### config.mk
export PLATFORM = asap7
export DESIGN_NAME = pipe_ctrl_unit
export DESIGN_NICKNAME = d
export VERILOG_FILES = /design/src/rtl/rv_ctrl_pkg.sv /design/src/rtl/rv_main_decoder.sv /design/src/rtl/pipe_ctrl_unit.sv
export SDC_FILE = /design/constraint.sdc
export NUM_CORES = 1
export LEC_CHECK = 0
export BUFFER_PORTS_ARGS = -buffer_cell BUFx2_ASAP7_75t_R
export CAP_MARGIN = 30
export CORE_MARGIN = 1
export CORE_UTILIZATION = 40
export CORNER = WC
export DETAILED_ROUTE_END_ITERATION = 10
export SETUP_SLACK_MARGIN = 40.0
export SLEW_MARGIN = 20
export SYNTH_ARGS = -nofsm -noshare
export SYNTH_HDL_FRONTEND = slang
export SYNTH_SLANG_ARGS = --single-unit
### constraint.sdc
# times in ps, capacitances in fF
create_clock -name clk -period 630 [get_ports clk]
set_input_delay 63 -clock clk [delete_from_list [all_inputs] [get_ports clk]]
set_output_delay 63 -clock clk [all_outputs]
set_load 1 [all_outputs]
### src/rtl/rv_ctrl_pkg.sv
// rv_ctrl_pkg: shared RISC-V opcodes, ALUOp codes and control-word layout
package rv_ctrl_pkg;
  localparam logic [6:0] OP_R     = 7'b0110011;
  localparam logic [6:0] OP_LOAD  = 7'b0000011;
  localparam logic [6:0] OP_STORE = 7'b0100011;
  localparam logic [6:0] OP_BR    = 7'b1100011;
  localparam logic [6:0] OP_IALU  = 7'b0010011;
  localparam logic [1:0] ALU_ADD = 2'b00;
  localparam logic [1:0] ALU_SUB = 2'b01;
  localparam logic [1:0] ALU_R   = 2'b10;
  localparam logic [1:0] ALU_I   = 2'b11;
  typedef struct packed {
    logic [1:0] alu_op;
    logic       alu_src;
    logic       branch_eq;
    logic       branch_gt;
    logic       mem_read;
    logic       mem_write;
    logic       mem_to_reg;
    logic       reg_write;
  } ctrl_word_t;
  localparam int CW_W          = $bits(ctrl_word_t);
  localparam int CW_REG_WRITE  = 0;
  localparam int CW_MEM_TO_REG = 1;
  localparam int CW_MEM_WRITE  = 2;
  localparam int CW_MEM_READ   = 3;
  localparam int CW_BRANCH_GT  = 4;
  localparam int CW_BRANCH_EQ  = 5;
  localparam int CW_ALU_SRC    = 6;
  localparam int CW_ALU_OP     = 7;
endpackage

### src/rtl/rv_main_decoder.sv
// rv_main_decoder: combinational opcode/funct3 decode into a control word
// opcode/funct3 in; cw = control word, illegal = opcode not decodable, uses_rs2 = rs2 is read
module rv_main_decoder import rv_ctrl_pkg::*; #(
  parameter bit ENABLE_BGT = 1'b1
) (
  input  logic [6:0] opcode,
  input  logic [2:0] funct3,
  output ctrl_word_t cw,
  output logic       illegal,
  output logic       uses_rs2
);
  always_comb begin
    cw = '0;
    illegal = 1'b0;
    case (opcode)
      OP_R: begin
        cw.alu_op = ALU_R;
        cw.reg_write = 1'b1;
      end
      OP_LOAD: begin
        cw.alu_op = ALU_ADD;
        cw.alu_src = 1'b1;
        cw.mem_read = 1'b1;
        cw.mem_to_reg = 1'b1;
        cw.reg_write = 1'b1;
      end
      OP_STORE: begin
        cw.alu_op = ALU_ADD;
        cw.alu_src = 1'b1;
        cw.mem_write = 1'b1;
      end
      OP_BR: begin
        if (funct3 == 3'b000) begin
          cw.alu_op = ALU_SUB;
          cw.branch_eq = 1'b1;
        end else if (ENABLE_BGT) begin
          cw.alu_op = ALU_SUB;
          cw.branch_gt = 1'b1;
        end else begin
          illegal = 1'b1;
        end
      end
      OP_IALU: begin
        cw.alu_op = ALU_I;
        cw.alu_src = 1'b1;
        cw.reg_write = 1'b1;
      end
      default: illegal = 1'b1;
    endcase
  end
  assign uses_rs2 = opcode inside {OP_R, OP_STORE, OP_BR};
endmodule

### src/rtl/pipe_ctrl_unit.sv
// pipe_ctrl_unit: pipelined main decoder with load-use stall, branch flush and perf counters
// id_* = ID instruction fields, ex_branch_taken = EX branch resolved taken;
// pc_write/ifid_write/ifid_flush steer IF; ex_*/mem_*/wb_* are the ID/EX, EX/MEM, MEM/WB controls;
// stall_cnt/flush_cnt saturate at all-ones.
module pipe_ctrl_unit import rv_ctrl_pkg::*; #(
  parameter int REG_AW     = 5,
  parameter int CNT_W      = 16,
  parameter int ENABLE_BGT = 1
) (
  input  logic              clk,
  input  logic              rst_n,
  input  logic [6:0]        id_opcode,
  input  logic [2:0]        id_funct3,
  input  logic [REG_AW-1:0] id_rs1,
  input  logic [REG_AW-1:0] id_rs2,
  input  logic [REG_AW-1:0] id_rd,
  input  logic              ex_branch_taken,
  output logic              pc_write,
  output logic              ifid_write,
  output logic              ifid_flush,
  output logic [1:0]        ex_alu_op,
  output logic              ex_alu_src,
  output logic              ex_branch_eq,
  output logic              ex_branch_gt,
  output logic [REG_AW-1:0] ex_rd,
  output logic              mem_read,
  output logic              mem_write,
  output logic              wb_mem_to_reg,
  output logic              wb_reg_write,
  output logic              illegal_id,
  output logic [CNT_W-1:0]  stall_cnt,
  output logic [CNT_W-1:0]  flush_cnt
);
  ctrl_word_t        id_cw, idex;
  logic [REG_AW-1:0] idex_rd;
  logic              uses_rs2, hazard, stall, bubble;
  logic              exmem_mem_to_reg, exmem_reg_write;
  rv_main_decoder #(.ENABLE_BGT(ENABLE_BGT != 0)) u_dec (
    .opcode   (id_opcode),
    .funct3   (id_funct3),
    .cw       (id_cw),
    .illegal  (illegal_id),
    .uses_rs2 (uses_rs2)
  );
  assign hazard = idex.mem_read && idex_rd != '0 &&
                  (idex_rd == id_rs1 || (uses_rs2 && idex_rd == id_rs2));
  // a taken branch squashes the ID instruction anyway, so it wins over a stall
  assign stall      = hazard && !ex_branch_taken;
  assign bubble     = hazard || ex_branch_taken;
  assign pc_write   = !stall;
  assign ifid_write = !stall;
  // gated so the IF side sees no flush while the pipeline is held in reset
  assign ifid_flush = ex_branch_taken && rst_n;
  always_ff @(posedge clk or negedge rst_n) begin
    if (!rst_n) begin
      idex             <= '0;
      idex_rd          <= '0;
      mem_read         <= 1'b0;
      mem_write        <= 1'b0;
      exmem_mem_to_reg <= 1'b0;
      exmem_reg_write  <= 1'b0;
      wb_mem_to_reg    <= 1'b0;
      wb_reg_write     <= 1'b0;
      stall_cnt        <= '0;
      flush_cnt        <= '0;
    end else begin
      idex             <= bubble ? '0 : id_cw;
      idex_rd          <= bubble ? '0 : id_rd;
      mem_read         <= idex.mem_read;
      mem_write        <= idex.mem_write;
      exmem_mem_to_reg <= idex.mem_to_reg;
      exmem_reg_write  <= idex.reg_write;
      wb_mem_to_reg    <= exmem_mem_to_reg;
      wb_reg_write     <= exmem_reg_write;
      if (stall && !(&stall_cnt)) stall_cnt <= stall_cnt + CNT_W'(1);
      if (ex_branch_taken && !(&flush_cnt)) flush_cnt <= flush_cnt + CNT_W'(1);
    end
  end
  assign ex_alu_op    = idex.alu_op;
  assign ex_alu_src   = idex.alu_src;
  assign ex_branch_eq = idex.branch_eq;
  assign ex_branch_gt = idex.branch_gt;
  assign ex_rd        = idex_rd;
endmodule
### asap7_excerpts/config.mk
# Excerpt of asap7/config.mk
# The design's config.mk overrides what is set with ?=.
export DONT_USE_CELLS          = *x1p*_ASAP7* *xp*_ASAP7*
export DONT_USE_CELLS          += SDF* ICG*
export PLACE_DENSITY ?= 0.60
export MIN_ROUTING_LAYER       ?= M2
export MIN_CLK_ROUTING_LAYER   ?= M4
export MAX_ROUTING_LAYER       ?= M7
### asap7_excerpts/tech.lef
# Excerpt of asap7/lef/asap7_tech_1x_201209.lef
LAYER M1
  TYPE ROUTING ;
  DIRECTION VERTICAL ;
  PITCH 0.036 ;
  WIDTH 0.018 ;
END M1
LAYER M2
  TYPE ROUTING ;
  DIRECTION HORIZONTAL ;
  WIDTH 0.018 ;
  PITCH 0.045 0.036 ;
END M2
LAYER M3
  TYPE ROUTING ;
  DIRECTION VERTICAL ;
  PITCH 0.036 ;
  WIDTH 0.018 ;
END M3
LAYER M4
  TYPE ROUTING ;
  DIRECTION HORIZONTAL ;
  PITCH 0.048 ;
  WIDTH 0.024 ;
END M4
LAYER M5
  TYPE ROUTING ;
  DIRECTION VERTICAL ;
  PITCH 0.048 ;
  WIDTH 0.024 ;
END M5
LAYER M6
  TYPE ROUTING ;
  DIRECTION HORIZONTAL ;
  PITCH 0.064 ;
  WIDTH 0.032 ;
END M6
LAYER M7
  TYPE ROUTING ;
  DIRECTION VERTICAL ;
  PITCH 0.064 ;
  WIDTH 0.032 ;
  TYPE ROUTING ;
  DIRECTION VERTICAL ;
END M7
# Excerpt of asap7/lef/asap7sc7p5t_28_R_1x_220121a.lef
SITE asap7sc7p5t
  CLASS CORE ;
  SIZE 0.054 BY 0.270 ;
END asap7sc7p5t
### asap7_excerpts/setRC.tcl
# Excerpt of asap7/setRC.tcl
# Resistance in kohm and capacitance in fF, per um of wire. Final timing uses extracted values instead.
set_layer_rc -layer M2 -resistance 4.62311E-02 -capacitance 1.84542E-01
set_layer_rc -layer M3 -resistance 3.63251E-02 -capacitance 1.53955E-01
set_layer_rc -layer M4 -resistance 2.03083E-02 -capacitance 1.89434E-01
set_layer_rc -layer M5 -resistance 1.93005E-02 -capacitance 1.71593E-01
set_layer_rc -layer M6 -resistance 1.18619E-02 -capacitance 1.76146E-01
set_layer_rc -layer M7 -resistance 1.25311E-02 -capacitance 1.47030E-01
set_wire_rc -signal -resistance 3.23151E-02 -capacitance 1.73323E-01
set_wire_rc -clock -resistance 5.13971E-02 -capacitance 1.44549E-01
### asap7_excerpts/cells.lib
/* Parts of the Liberty data used for synthesis and timing (excerpt, values as in the source). It
   holds, for a selection of cell families, the type with the most instances after synthesis of the
   first run. Some cells of the worst setup path after layout of the first run are included. Some of
   that path's arcs have their delay table, in full. Of an arc's conditions, only those that set its
   delay on the path are kept. Further tables are examples, with their first few index points only.
   All files have the units and conditions of the first. Other cells, attributes and tables are
   omitted. */
/* asap7/lib/NLDM/asap7sc7p5t_INVBUF_RVT_SS_nldm_220122.lib.gz */
library (asap7sc7p5t_INVBUF_RVT_SS_nldm_211120) {
  delay_model : table_lookup;
  capacitive_load_unit (1,ff);
  leakage_power_unit : "1pW";
  time_unit : "1ps";
  voltage_unit : "1V";
  nom_temperature : 100;
  nom_voltage : 0.63;
  operating_conditions (PVT_0P63V_100C) {
    process : 1;
    temperature : 100;
    voltage : 0.63;
  }
  lu_table_template (delay_template_7x7_x1) {
    variable_1 : input_net_transition;
    variable_2 : total_output_net_capacitance;
  }
  cell (INVx1_ASAP7_75t_R) {
    area : 0.04374;
    leakage_power () {
      value : 707.158;
    }
    pin (Y) {
      direction : output;
      function : "!A";
      max_capacitance : 46.08;
      timing () {
        related_pin : "A";
        timing_sense : negative_unate;
        timing_type : combinational;
        cell_fall (delay_template_7x7_x1) {
          index_1 ("5, 10, 20, 40, 80, 160, 320");
          index_2 ("0.72, 1.44, 2.88, 5.76, 11.52, 23.04, 46.08");
          values ( \
            "8.10077, 11.6397, 18.61, 32.5206, 60.4052, 116.053, 227.272", \
            "10.0385, 13.475, 20.5114, 34.4091, 62.2385, 117.783, 229.035", \
            "13.3213, 17.2632, 24.2587, 38.2193, 66.037, 121.527, 232.688", \
            "17.9629, 23.5335, 31.9242, 45.8725, 73.6283, 129.002, 240.03", \
            "24.2246, 32.2549, 44.0278, 61.344, 89.3587, 144.255, 254.776", \
            "32.7812, 43.8698, 60.0924, 84.6722, 119.795, 176.055, 286.655", \
            "43.8774, 59.4999, 82.2933, 116.631, 166.354, 236.966, 349.355" \
          );
        }
      }
    }
    pin (A) {
      direction : input;
      capacitance : 0.578766;
      rise_capacitance : 0.578766;
      fall_capacitance : 0.578112;
    }
  }
}
/* asap7/lib/NLDM/asap7sc7p5t_SEQ_RVT_SS_nldm_220123.lib */
library (asap7sc7p5t_SEQ_RVT_SS_nldm_220123) {
  power_lut_template (passive_power_template_7x1) {
    variable_1 : input_transition_time;
  }
  cell (DFFASRHQNx1_ASAP7_75t_R) {
    area : 0.37908;
    leakage_power () {
      value : 4004.39;
    }
    pin (QN) {
      direction : output;
      function : "IQN";
      max_capacitance : 46.08;
    }
    pin (CLK) {
      direction : input;
      capacitance : 0.433982;
      rise_capacitance : 0.433982;
      fall_capacitance : 0.433396;
      internal_power () {
        when : "(!D * !RESETN * !SETN * !QN)";
        rise_power (passive_power_template_7x1) {
          index_1 ("5, 10");
          values ( \
            "0.212268, 0.210696" \
          );
        }
      }
    }
    pin (D) {
      direction : input;
      capacitance : 0.527811;
      rise_capacitance : 0.527811;
      fall_capacitance : 0.521693;
    }
    pin (RESETN) {
      direction : input;
      capacitance : 0.704025;
      rise_capacitance : 0.704025;
      fall_capacitance : 0.701066;
    }
    pin (SETN) {
      direction : input;
      capacitance : 1.02641;
      rise_capacitance : 1.02641;
      fall_capacitance : 1.0259;
    }
    ff (IQN,IQNN) {
      clear : "!SETN";
      clocked_on : "CLK";
      next_state : "!D";
      preset : "!RESETN";
    }
  }
}
/* asap7/lib/NLDM/asap7sc7p5t_SIMPLE_RVT_SS_nldm_211120.lib.gz */
library (asap7sc7p5t_SIMPLE_RVT_SS_nldm_211120) {
  lu_table_template (delay_template_7x7_x1) {
    variable_1 : input_net_transition;
    variable_2 : total_output_net_capacitance;
  }
  cell (XNOR2x2_ASAP7_75t_R) {
    area : 0.16038;
    leakage_power () {
      value : 3279.96;
    }
    pin (Y) {
      direction : output;
      function : "(A * B) + (!A * !B)";
      max_capacitance : 92.16;
    }
    pin (A) {
      direction : input;
      capacitance : 0.902191;
      rise_capacitance : 0.901377;
      fall_capacitance : 0.902191;
    }
    pin (B) {
      direction : input;
      capacitance : 0.858791;
      rise_capacitance : 0.858791;
      fall_capacitance : 0.773648;
    }
  }
  cell (XOR2x2_ASAP7_75t_R) {
    area : 0.16038;
    pin (Y) {
      direction : output;
      function : "(A * !B) + (!A * B)";
      max_capacitance : 92.16;
      timing () {
        related_pin : "B";
        timing_sense : negative_unate;
        timing_type : combinational;
        when : "A";
        cell_rise (delay_template_7x7_x1) {
          index_1 ("5, 10, 20, 40, 80, 160, 320");
          index_2 ("1.44, 2.88, 5.76, 11.52, 23.04, 46.08, 92.16");
          values ( \
            "48.0497, 54.0224, 64.3337, 83.3886, 120.534, 194.388, 341.919", \
            "49.7618, 55.7399, 66.0487, 85.1053, 122.241, 196.098, 343.629", \
            "53.2917, 59.2748, 69.5745, 88.6406, 125.774, 199.636, 347.158", \
            "59.9333, 65.8999, 76.2168, 95.2754, 132.416, 206.286, 353.81", \
            "69.838, 75.7896, 86.1243, 105.15, 142.285, 216.159, 363.678", \
            "83.8464, 89.8655, 100.182, 119.226, 156.364, 230.307, 377.755", \
            "102.934, 108.948, 119.326, 138.453, 175.631, 249.431, 397.015" \
          );
        }
      }
    }
    pin (A) {
      direction : input;
      capacitance : 0.847255;
      rise_capacitance : 0.783507;
      fall_capacitance : 0.847255;
    }
    pin (B) {
      direction : input;
      capacitance : 0.901156;
      rise_capacitance : 0.901156;
      fall_capacitance : 0.893152;
    }
  }
}
# The excerpt's cells in the synthesized netlist of the first run
# lib_cell count total_area_um2
set synth_cells_by_type {}
lappend synth_cells_by_type {INVx1 57 2.493}
lappend synth_cells_by_type {DFFASRHQNx1 50 18.954}
lappend synth_cells_by_type {XNOR2x2 17 2.726}
lappend synth_cells_by_type {XOR2x2 10 1.604}
lappend synth_cells_by_type {{other types (24)} 98 10.308}
lappend synth_cells_by_type {{all cells} 232 36.086}

# Slew, load and delay along the final worst setup path of the first run
# Extracted parasitics: loads include the wires, and delays are computed at the effective capacitance, not at the whole load.
dict set report layout_launch {
  kind {flip-flop to output port}
  launch_clk_at_ps 85.8
}
# lib_cell pins edges input_wire_delay_ps in_slew_ps output_load_fF cell_delay_ps out_arrival_ps
set layout_arcs {}
lappend layout_arcs {DFFASRHQNx1 {CLK -> QN} {rise -> fall} 0.0 72.2 3.50 129.4 215.2}
lappend layout_arcs {XOR2x2 {B -> Y} {fall -> rise} 0.5 67.4 0.53 63.0 278.6}
lappend layout_arcs {AND5x1 {E -> Y} {rise -> rise} 0.0 15.1 0.88 61.9 340.5}
lappend layout_arcs {AO21x1 {A2 -> Y} {rise -> rise} 0.1 27.0 4.69 57.1 397.8}
lappend layout_arcs {AND3x1 {C -> Y} {rise -> rise} 1.2 75.6 1.52 53.2 452.2}
lappend layout_arcs {INVx1 {A -> Y} {rise -> fall} 0.1 33.1 1.08 18.9 471.3}
lappend layout_arcs {BUFx2 {A -> Y} {fall -> fall} 0.1 19.3 1.14 31.7 503.0}
dict set report layout_path_end {
  t_arrival_ps 503.1
  required_time_ps 567.0
  slack_ps 63.9
}

==> results.yml, run 1 <==
timing:
  setup-violations-final: 0
  min_period_ps: 566
  finalSetupTns_ps: 0
  setup_slack_ps: 63.9
  finClkSkew_ps: 11.3
  fmax_mhz: 1770
  slew_violations: 0
  rsz0062_at_grt: "false"
  hold_viol: 0
  fin_crit_sh_pct: 89.9
  worst_slew_pin_slew_ps: 218
  maxSlewHeadroom_pct: 31.7
final_layout:
  diodes: 0
  area.growth.synth_to_final_pct: 29.5
  post-route-cell-area_sq_um: 46.7
  fill_cells: 496
  drive_gt1_share_pct: 40.1
  layout.nets: 396
  layout_common_cells: "BUFx2, INVx1, DFFASRHQNx1, TIEHIx1, XNOR2x2"
  final_common_cell: "BUFx2"
setup_path:
  cp-end-kind: "primary output"
  r2r_start: "stall_cnt[7]$_DFFE_PN0P_"
  start_kind: "register"
  crit_type: "register to primary output"
  timing.rr.end: "stall_cnt[5]$_DFFE_PN0P_"
  cp.required_ps: 567
  path_max_fanout: 4
  worstPathArrival_ps: 503
  worstRegToRegCells: 6
  r2r_slack_ps: 92
  startpoint: "ex_rd[3]$_DFF_PN0_"
detailed_routing:
  viasPerCell: 5.72
  first_iter_violations: 56
  wl_um: 665
  wl_per_cell_um: 1.52
  drc: 0
  dr_total_vias: 2501
  dr.pass1.iters: 2
  final_antenna_net_count: 0
floorplanning:
  core-area_sq_um: 86.8
  core.rowCount: 34
  start_util_pct: 41.6
  die_h_um: 11.5
  fp.dieW_um: 11.5
  die_area_sq_um: 132
  io_pins: 78
placed_design:
  dpl_cell_area_sq_um: 45.3
  dp_slack_ps: 98.1
  place.gp.congestion: 0.501
  io_buffer_count: 77
  hpwl_um: 529
global_routing:
  grt_max_degree: 34
  grtUsageTotal_pct: 6.13
  grt_pass1_wl_um: 1070
  grt_overflow: 0
  first_global_vias: 2297
synth:
  synth_area_sq_um: 36.1
  synth_seq_area_share_pct: 52.5
  yosysWarnings: 1
  syn_area_per_cell_sq_um: 0.156
  synth_cells: 232
  ys_ff_latch: 50
  yosysUniqueCellTypes: 28
power_and_ir_drop:
  power.leakage_nw: 476
  p_comb_share_pct: 25.1
  p_sw_share_pct: 31.6
  power.density_nw_per_um2: 2890
  clkPwrFrac_pct: 29.3
  p_int_mw: 0.0917
  p_total_mw: 0.135
  power_frac_seq_pct: 45.6
  ir_drop_uv: 879
  p_switching_mw: 0.0426
cts:
  cts_buffers: 5
  htreeDepth: 2
  cts_resized: 0
  cts-root-buf: "BUFx2"
  clockBufferDepth: 2
  clk_transition_reported_paths_ps: 72
  clock-sinks: 50
  cts_tree: "built"
  clock_latency_ps: 86
min_path:
  hp-class: "primary input to asynchronous set/reset pin"
flow_run:
  cap_violations: 0
outcome:
  status: "finished clean"
through the flow:
step	hold slack, ps	std cells	util [%]
2_1_floorplan	34.8	281	-
3_3_place_gp	67.3	421	52.2
3_5_place_dp	67.6	421	52.2
4_1_cts	0.584	437	53.9
5_1_grt	1.31	437	53.9
6_report	1.23	437	53.9
routing by layer:
metal | track usage (%) | part of all wire, % | wire length, um
M7 | 0 | 0 | 0
M6 | 0 | 0 | 0
M5 | 2.41 | 4.8 | 32
M4 | 2.18 | 9.8 | 65
M3 | 11.1 | 45 | 299
M2 | 14.7 | 40 | 268
power groups by stage:
stage          combinational [mW]  sequential [mW]  clock [mW]
3_5_place_dp               0.0335           0.0631           0
5_1_grt                    0.0358           0.0622      0.0424
3_3_place_gp               0.0330           0.0632           0
6_report                   0.0338           0.0615      0.0395
4_1_cts                    0.0342           0.0616      0.0409
2_1_floorplan              0.0218           0.0624           0
worst max-delay path by stage:
stage,to,slack (ps),cells after the start
detailed placement,stall_cnt[10]$_DFFE_PN0P_,98,6
floorplan,stall_cnt[12]$_DFFE_PN0P_,94,8
global route,ifid_write,40,6
global placement,stall_cnt[10]$_DFFE_PN0P_,104,6
finish,ifid_write,64,6
CTS,ifid_write,56,6
cell type report:
type / instances / area [sq um] / area share (%)
tap: 68 / 1.98 / 4.24
timing repair buffer: 87 / 6.34 / 13.6
clock inverter: 1 / 0.0875 / 0.187
inverter: 57 / 2.49 / 5.34
clock buffer: 7 / 0.744 / 1.59
multi-input combinational: 117 / 13.9 / 29.8
tie: 50 / 2.19 / 4.68
sequential: 50 / 19.0 / 40.6
repair_timing:
item,CTS,global route
setup buffers,0,0
hold buffers,8,0
hold endpoints to repair,25,0
setup endpoints to repair,0,0
Yosys cell counts, drive strengths merged:
| cell | count | area [sq um] |
|---|---|---|
| INV | 57 | 2.49 |
| DFFASRHQN | 50 | 19.0 |
| XNOR2 | 23 | 3.78 |
| OR3 | 17 | 1.53 |
| OR4 | 12 | 1.31 |
| XOR2 | 10 | 1.60 |
| AND3 | 9 | 0.787 |
| AND2 | 8 | 0.700 |
| BUF | 7 | 0.656 |
| OAI21 | 7 | 0.816 |
| AND4 | 5 | 0.510 |
| AND5 | 5 | 0.583 |
| NOR2 | 4 | 0.350 |
| OR5 | 4 | 0.496 |
| OR2 | 3 | 0.262 |
| AO21 | 2 | 0.175 |
| NAND2 | 2 | 0.175 |
| OA211 | 2 | 0.233 |
| AO32 | 1 | 0.117 |
| AOI21 | 1 | 0.117 |
| NAND3 | 1 | 0.292 |
| OA21 | 1 | 0.102 |
| TIEHI | 1 | 0.0437 |
cell families after synthesis:
logic type                synth area share [%]
AOI/OAI and AO/OA                         4.32
and+or+nand+nor                           19.4
buffers and inverters                     8.73
xor gates and xnor gates                  14.9
DFF                                       52.5
other                                    0.121
worst max-delay path: stages, from the launching register on:
cell         delay, ps
DFFASRHQNx1        129
XOR2x2              63
AND5x1              62
AO21x1              57
AND3x1              53
INVx1               19
BUFx2               32
(Power assumes the default switching activity.)
==> run 2, diff against run 1 <==
--- a/config.mk
+++ b/config.mk
@@ -15,4 +15,6 @@
 export SLEW_MARGIN = 20
 export SYNTH_ARGS = -nofsm -noshare
 export SYNTH_HDL_FRONTEND = slang
+export SYNTH_HIERARCHICAL = 1
+export SYNTH_MINIMUM_KEEP_SIZE = 0
 export SYNTH_SLANG_ARGS = --single-unit
==> results.yml, run 2 <==
synth:
  synth_seq_area_share_pct: 48.4
  netlist_top_cells_area: "DFFASRHQNx1, INVx1, XNOR2x1"
  syn_area_per_cell_sq_um: 0.145
  yosysWarnings: 33
  synth_cells: 281
  synth_area_sq_um: 40.7
  synth_top_cell_area_share_pct: 48.4
  ys_ff_latch: 52
  synth_top_flop_cell: "DFFASRHQNx1"
  yosysUniqueCellTypes: 29
  yosysTopAreaCell: "DFFASRHQNx1"
  netlist_top_cells_count: "INVx1, DFFASRHQNx1, AND2x2, NOR2x1"
  synth.most_common_cell: "INVx1"
  async_reset_ff_share_pct: 100
setup_path:
  worstRegToRegCells: 5
  cp-end-kind: "primary output"
  cp.required_ps: 567
  timing.rr.end: "stall_cnt[6]$_DFFE_PN0P_"
  path_max_fanout: 19
  start_kind: "register"
  worstPathArrival_ps: 501
  r2r_slack_ps: 145
  r2r_start: "stall_cnt[0]$_DFFE_PN0P_"
  startpoint: "ex_rd[2]$_DFF_PN0_"
  crit_path_end: "ifid_write"
  crit_type: "register to primary output"
floorplanning:
  core.rowCount: 37
  die_h_um: 12.1
  fp.dieW_um: 12.1
  start_util_pct: 40.6
  core-area_sq_um: 100
  io_pins: 78
  die_area_sq_um: 146
power_and_ir_drop:
  power.density_nw_per_um2: 3290
  p_total_mw: 0.169
  ir_drop_uv: 1360
  power.leakage_nw: 509
placed_design:
  place.gp.congestion: 0.527
  dp_cells: 474
  io_buffer_count: 77
  dp_slack_ps: 78.2
  hpwl_um: 578
detailed_routing:
  dr_total_vias: 2792
  final_antenna_net_count: 0
  dr.pass1.iters: 3
  viasPerCell: 5.69
  wl_um: 740
  wl_per_cell_um: 1.51
  drc: 0
  first_iter_violations: 90
cts:
  cts_tree: "built"
  clock_latency_ps: 88
  clockBufferDepth: 2
  clk_transition_reported_paths_ps: 73
  clock-sinks: 52
  cts_buffers: 5
  htreeDepth: 2
  cts-root-buf: "BUFx2"
outcome:
  status: "finished clean"
min_path:
  hp-class: "primary input to asynchronous set/reset pin"
timing:
  finClkSkew_ps: 10.7
  setup_slack_ps: 65.6
  worst_slew_pin_slew_ps: 202
  fin_crit_sh_pct: 89.6
  slew_violations: 0
  rsz0062_at_grt: "false"
  finalSetupTns_ps: 0
  min_period_ps: 564
  maxSlewHeadroom_pct: 36.9
  setup-violations-final: 0
  fmax_mhz: 1770
  hold_viol: 0
final_layout:
  layout_common_cells: "BUFx2, INVx1, DFFASRHQNx1, TIEHIx1, AND2x2"
  layout.nets: 444
  diodes: 0
  fin_cells: 491
  drive_gt1_share_pct: 36.7
  final_common_cell: "BUFx2"
  area.growth.synth_to_final_pct: 25.8
global_routing:
  grtUsageTotal_pct: 6.44
  grt_max_degree: 31
  grt_overflow: 0
  first_global_vias: 2773
  grt_pass1_wl_um: 1240
flow_run:
  cap_violations: 0
-- run 2: how the worst min path moves through the flow --
stage	start	to	slack, ps	depth (start not counted)
6_report	rst_n	flush_cnt[7]$_DFFE_PN0P_	10	2
3_5_place_dp	idex[1]$_DFF_PN0_	exmem_mem_to_reg$_DFF_PN0_	69	1
2_1_floorplan	rst_n	ex_alu_op[0]$_DFF_PN0_	35	0
3_3_place_gp	idex[1]$_DFF_PN0_	exmem_mem_to_reg$_DFF_PN0_	67	1
5_1_grt	id_opcode[5]	ex_alu_src$_DFF_PN0_	3	3
4_1_cts	id_opcode[4]	ex_alu_src$_DFF_PN0_	2	3
-- run 2: per-stage QoR --
step / hold slack, ps / util (%) / cell area [sq um]
floorplan: 34.8 / - / 43.0
global placement: 67.3 / 49.7 / 49.8
detailed placement: 68.5 / 49.7 / 49.8
CTS: 1.94 / 50.8 / 51.0
global route: 3.02 / 51.0 / 51.2
finish: 10.5 / 51.0 / 51.2
-- run 2: what timing repair did --
action / 4_1_cts / 5_1_grt
gates resized for setup: 1 / 0
endpoints found under the hold margin: 27 / 1
endpoints found under the setup margin: 2 / 2
pin swaps: 0 / 0
hold buffers: 6 / 1
setup buffers: 0 / 2
-- run 2: critical path, cell delays in order, from the launching register on --
cell and delay [ps]:
DFFASRHQNx1 128, XOR2x2 63, AND5x1 60, AO21x2 70, AND2x2 46, INVx1 14
BUFx2 30
-- run 2: layout make-up --
cell class	count	area [sq um]
clock inverter	1	0.0729
tie	52	2.27
inverter	67	2.95
tap	74	2.16
fill	550	49.1
clock buffer	7	0.642
sequential	52	19.7
timing repair buffer	87	6.34
multi-input combinational	151	17.1
-- run 2: per-layer routing --
| metal | track usage (%) | wire length (um) | vias up |
|---|---|---|---|
| M1 | - | - | 1094 |
| M2 | 13.7 | 294 | 1521 |
| M3 | 12.9 | 354 | 134 |
| M4 | 2.78 | 60 | 43 |
| M5 | 2.26 | 31 | 0 |
| M6 | 0 | 0 | 0 |
| M7 | 0 | 0 | - |
-- run 2: cells by family (layout without fill, tap and decap cells) --
logic type             after synthesis  count (layout)  synth area share [%]
AO/OA/AOI/OAI                       22              22                  5.94
buffers and inverters               77             162                  9.60
XOR/XNOR                            29              29                  11.9
other                                1              52                 0.107
AND/OR/NAND/NOR                    100             100                  24.1
flip-flops                          52              52                  48.4
-- run 2: report_power, final --
part,switching [mW],leakage (nW),internal (mW),total (mW)
sequential,0.0113,128,0.0726,0.0841
clock,0.0235,11.0,0.0134,0.0369
combinational,0.0213,371,0.0260,0.0477
==> run 3, diff against run 2 <==
--- a/config.mk
+++ b/config.mk
@@ -5,6 +5,7 @@
 export SDC_FILE = /design/constraint.sdc
 export NUM_CORES = 1
 export LEC_CHECK = 0
+export ABC_AREA = 1
 export BUFFER_PORTS_ARGS = -buffer_cell BUFx2_ASAP7_75t_R
 export CAP_MARGIN = 30
 export CORE_MARGIN = 1
==> results.yml, run 3 <==
outcome:
  status: "finished clean"
timing:
  maxSlewHeadroom_pct: 27.7
  worst_slew_pin_slew_ps: 231
  finalSetupTns_ps: 0
  setup_slack_ps: 74.2
  rsz0062_at_grt: "false"
  hold_viol: 0
  slew_violations: 0
  fmax_mhz: 1800
  setup-violations-final: 0
  fin_crit_sh_pct: 88.2
  min_period_ps: 556
  finClkSkew_ps: 6.68
placed_design:
  dp_slack_ps: 100
  io_buffer_count: 77
  dpl_cell_area_sq_um: 56.1
  dp_cells: 518
  place.gp.congestion: 0.503
  hpwl_um: 641
global_routing:
  grt_pass1_wl_um: 1360
  grtUsageTotal_pct: 6.39
  first_global_vias: 2965
  grt_overflow: 0
  grt_max_degree: 36
synth:
  netlist_top_cells_area: "DFFASRHQNx1, OAI21x1, XOR2x2"
  synth_cells: 319
  async_reset_ff_share_pct: 100
  synth_top_flop_cell: "DFFASRHQNx1"
  synth_top_cell_area_share_pct: 42.3
  netlist_top_cells_count: "INVx1, DFFASRHQNx1, OAI21x1, NOR2x1, NAND2x1"
  synth_area_sq_um: 46.6
  yosysWarnings: 33
  synth.most_common_cell: "INVx1"
  ys_ff_latch: 52
  yosysUniqueCellTypes: 28
  syn_area_per_cell_sq_um: 0.146
  synth_seq_area_share_pct: 42.3
  yosysTopAreaCell: "DFFASRHQNx1"
floorplanning:
  core-area_sq_um: 113
  io_pins: 78
  start_util_pct: 41.2
  core.rowCount: 39
  die_h_um: 12.8
  die_area_sq_um: 164
  fp.dieW_um: 12.8
final_layout:
  fill_cells: 648
  post-route-cell-area_sq_um: 57.5
  layout.nets: 481
  area.growth.synth_to_final_pct: 23.3
  fin_cells: 532
  final_common_cell: "BUFx2"
  drive_gt1_share_pct: 38.5
  layout_common_cells: "BUFx2, INVx1, DFFASRHQNx1, TIEHIx1, OAI21x1"
  diodes: 0
setup_path:
  path_max_fanout: 14
  start_kind: "register"
  timing.rr.end: "stall_cnt[8]$_DFFE_PN0P_"
  r2r_slack_ps: 119
  worstRegToRegCells: 8
  worstPathArrival_ps: 493
  r2r_start: "stall_cnt[1]$_DFFE_PN0P_"
  crit_type: "register to primary output"
  cp-end-kind: "primary output"
  cp.required_ps: 567
cts:
  postCtsSetupBuffers: 0
  clock-sinks: 52
  cts-root-buf: "BUFx4"
  htreeDepth: 2
  clk_transition_reported_paths_ps: 44
  cts_buffers: 5
  clockBufferDepth: 2
  cts_tree: "built"
  clock_latency_ps: 86
min_path:
  hp-class: "primary input to asynchronous set/reset pin"
flow_run:
  cap_violations: 0
detailed_routing:
  final_antenna_net_count: 0
  wl_um: 799
  dr.pass1.iters: 2
  viasPerCell: 5.52
  dr_total_vias: 2938
  first_iter_violations: 71
  drc: 0
  wl_per_cell_um: 1.50
power_and_ir_drop:
  power.density_nw_per_um2: 2750
  p_total_mw: 0.158
  ir_drop_uv: 1760
  power.leakage_nw: 590
run 3: routing by layer:
layer / wire (um) / track usage [%] / vias up / part of all wire [%]
M1: - / - / 1175 / -
M7: 0 / 0 / - / 0
M2: 303 / 13.6 / 1603 / 38
M5: 45 / 2.66 / 0 / 5.6
M4: 53 / 2.11 / 47 / 6.6
M6: 0 / 0 / 0 / 0
M3: 397 / 13.0 / 113 / 50
run 3: power breakdown:
part           switching (mW)  internal, mW  total, mW
clock network          0.0240        0.0202     0.0442
registers             0.00869        0.0570     0.0658
logic                  0.0229        0.0246     0.0480
total                  0.0557         0.102      0.158
run 3: logic make-up (layout without fill, tap and decap cells):
logic type	count (synthesis)	in the layout	share of synthesized area [%]
simple gates	101	101	24.0
buf+inv	75	159	8.47
compound gates	58	58	14.1
flops	52	52	42.3
xor+xnor	32	32	11.0
other cells	1	52	0.0938
run 3: cell type report:
| cell class | instances | area [sq um] | area share (%) |
|---|---|---|---|
| timing repair buffer | 86 | 6.28 | 10.9 |
| clock buffer | 7 | 0.860 | 1.50 |
| sequential | 52 | 19.7 | 34.3 |
| tie | 52 | 2.27 | 3.96 |
| inverter | 65 | 3.09 | 5.38 |
| multi-input combinational | 191 | 22.9 | 39.9 |
| tap | 78 | 2.27 | 3.96 |
| clock inverter | 1 | 0.0729 | 0.127 |
run 3: worst max path at each step:
| stage | startpoint | endpoint | slack [ps] | cells after the start |
|---|---|---|---|---|
| detailed placement | id_opcode[1] | pc_write | 100 | 11 |
| global placement | id_opcode[1] | ifid_write | 105 | 11 |
| global route | ex_rd[0]$_DFF_PN0_ | pc_write | 52 | 7 |
| floorplan | id_opcode[1] | pc_write | 130 | 10 |
| CTS | ex_rd[0]$_DFF_PN0_ | pc_write | 68 | 7 |
| finish | ex_rd[0]$_DFF_PN0_ | pc_write | 74 | 7 |
run 3: worst max-delay path, cell delays in order, from the launching register on:
cell,delay [ps]
DFFASRHQNx1,118
XNOR2x2,56
NOR2x1,17
NAND3x1,29
AOI21x1,32
NAND2x2,38
BUFx3,70
BUFx2,47
run 3: timing repair:
item / in CTS / in global routing
hold buffers: 3 / 3
gates resized for setup: 0 / 0
hold endpoints to repair: 19 / 3
endpoints found under the setup margin: 0 / 0
run 3: through the flow:
stage	hold slack (ps)	util (%)
floorplan	34.8	-
detailed placement	67.9	49.6
finish	8.39	50.8
global placement	67.9	49.6
global route	8.62	50.8
CTS	0.0460	50.6
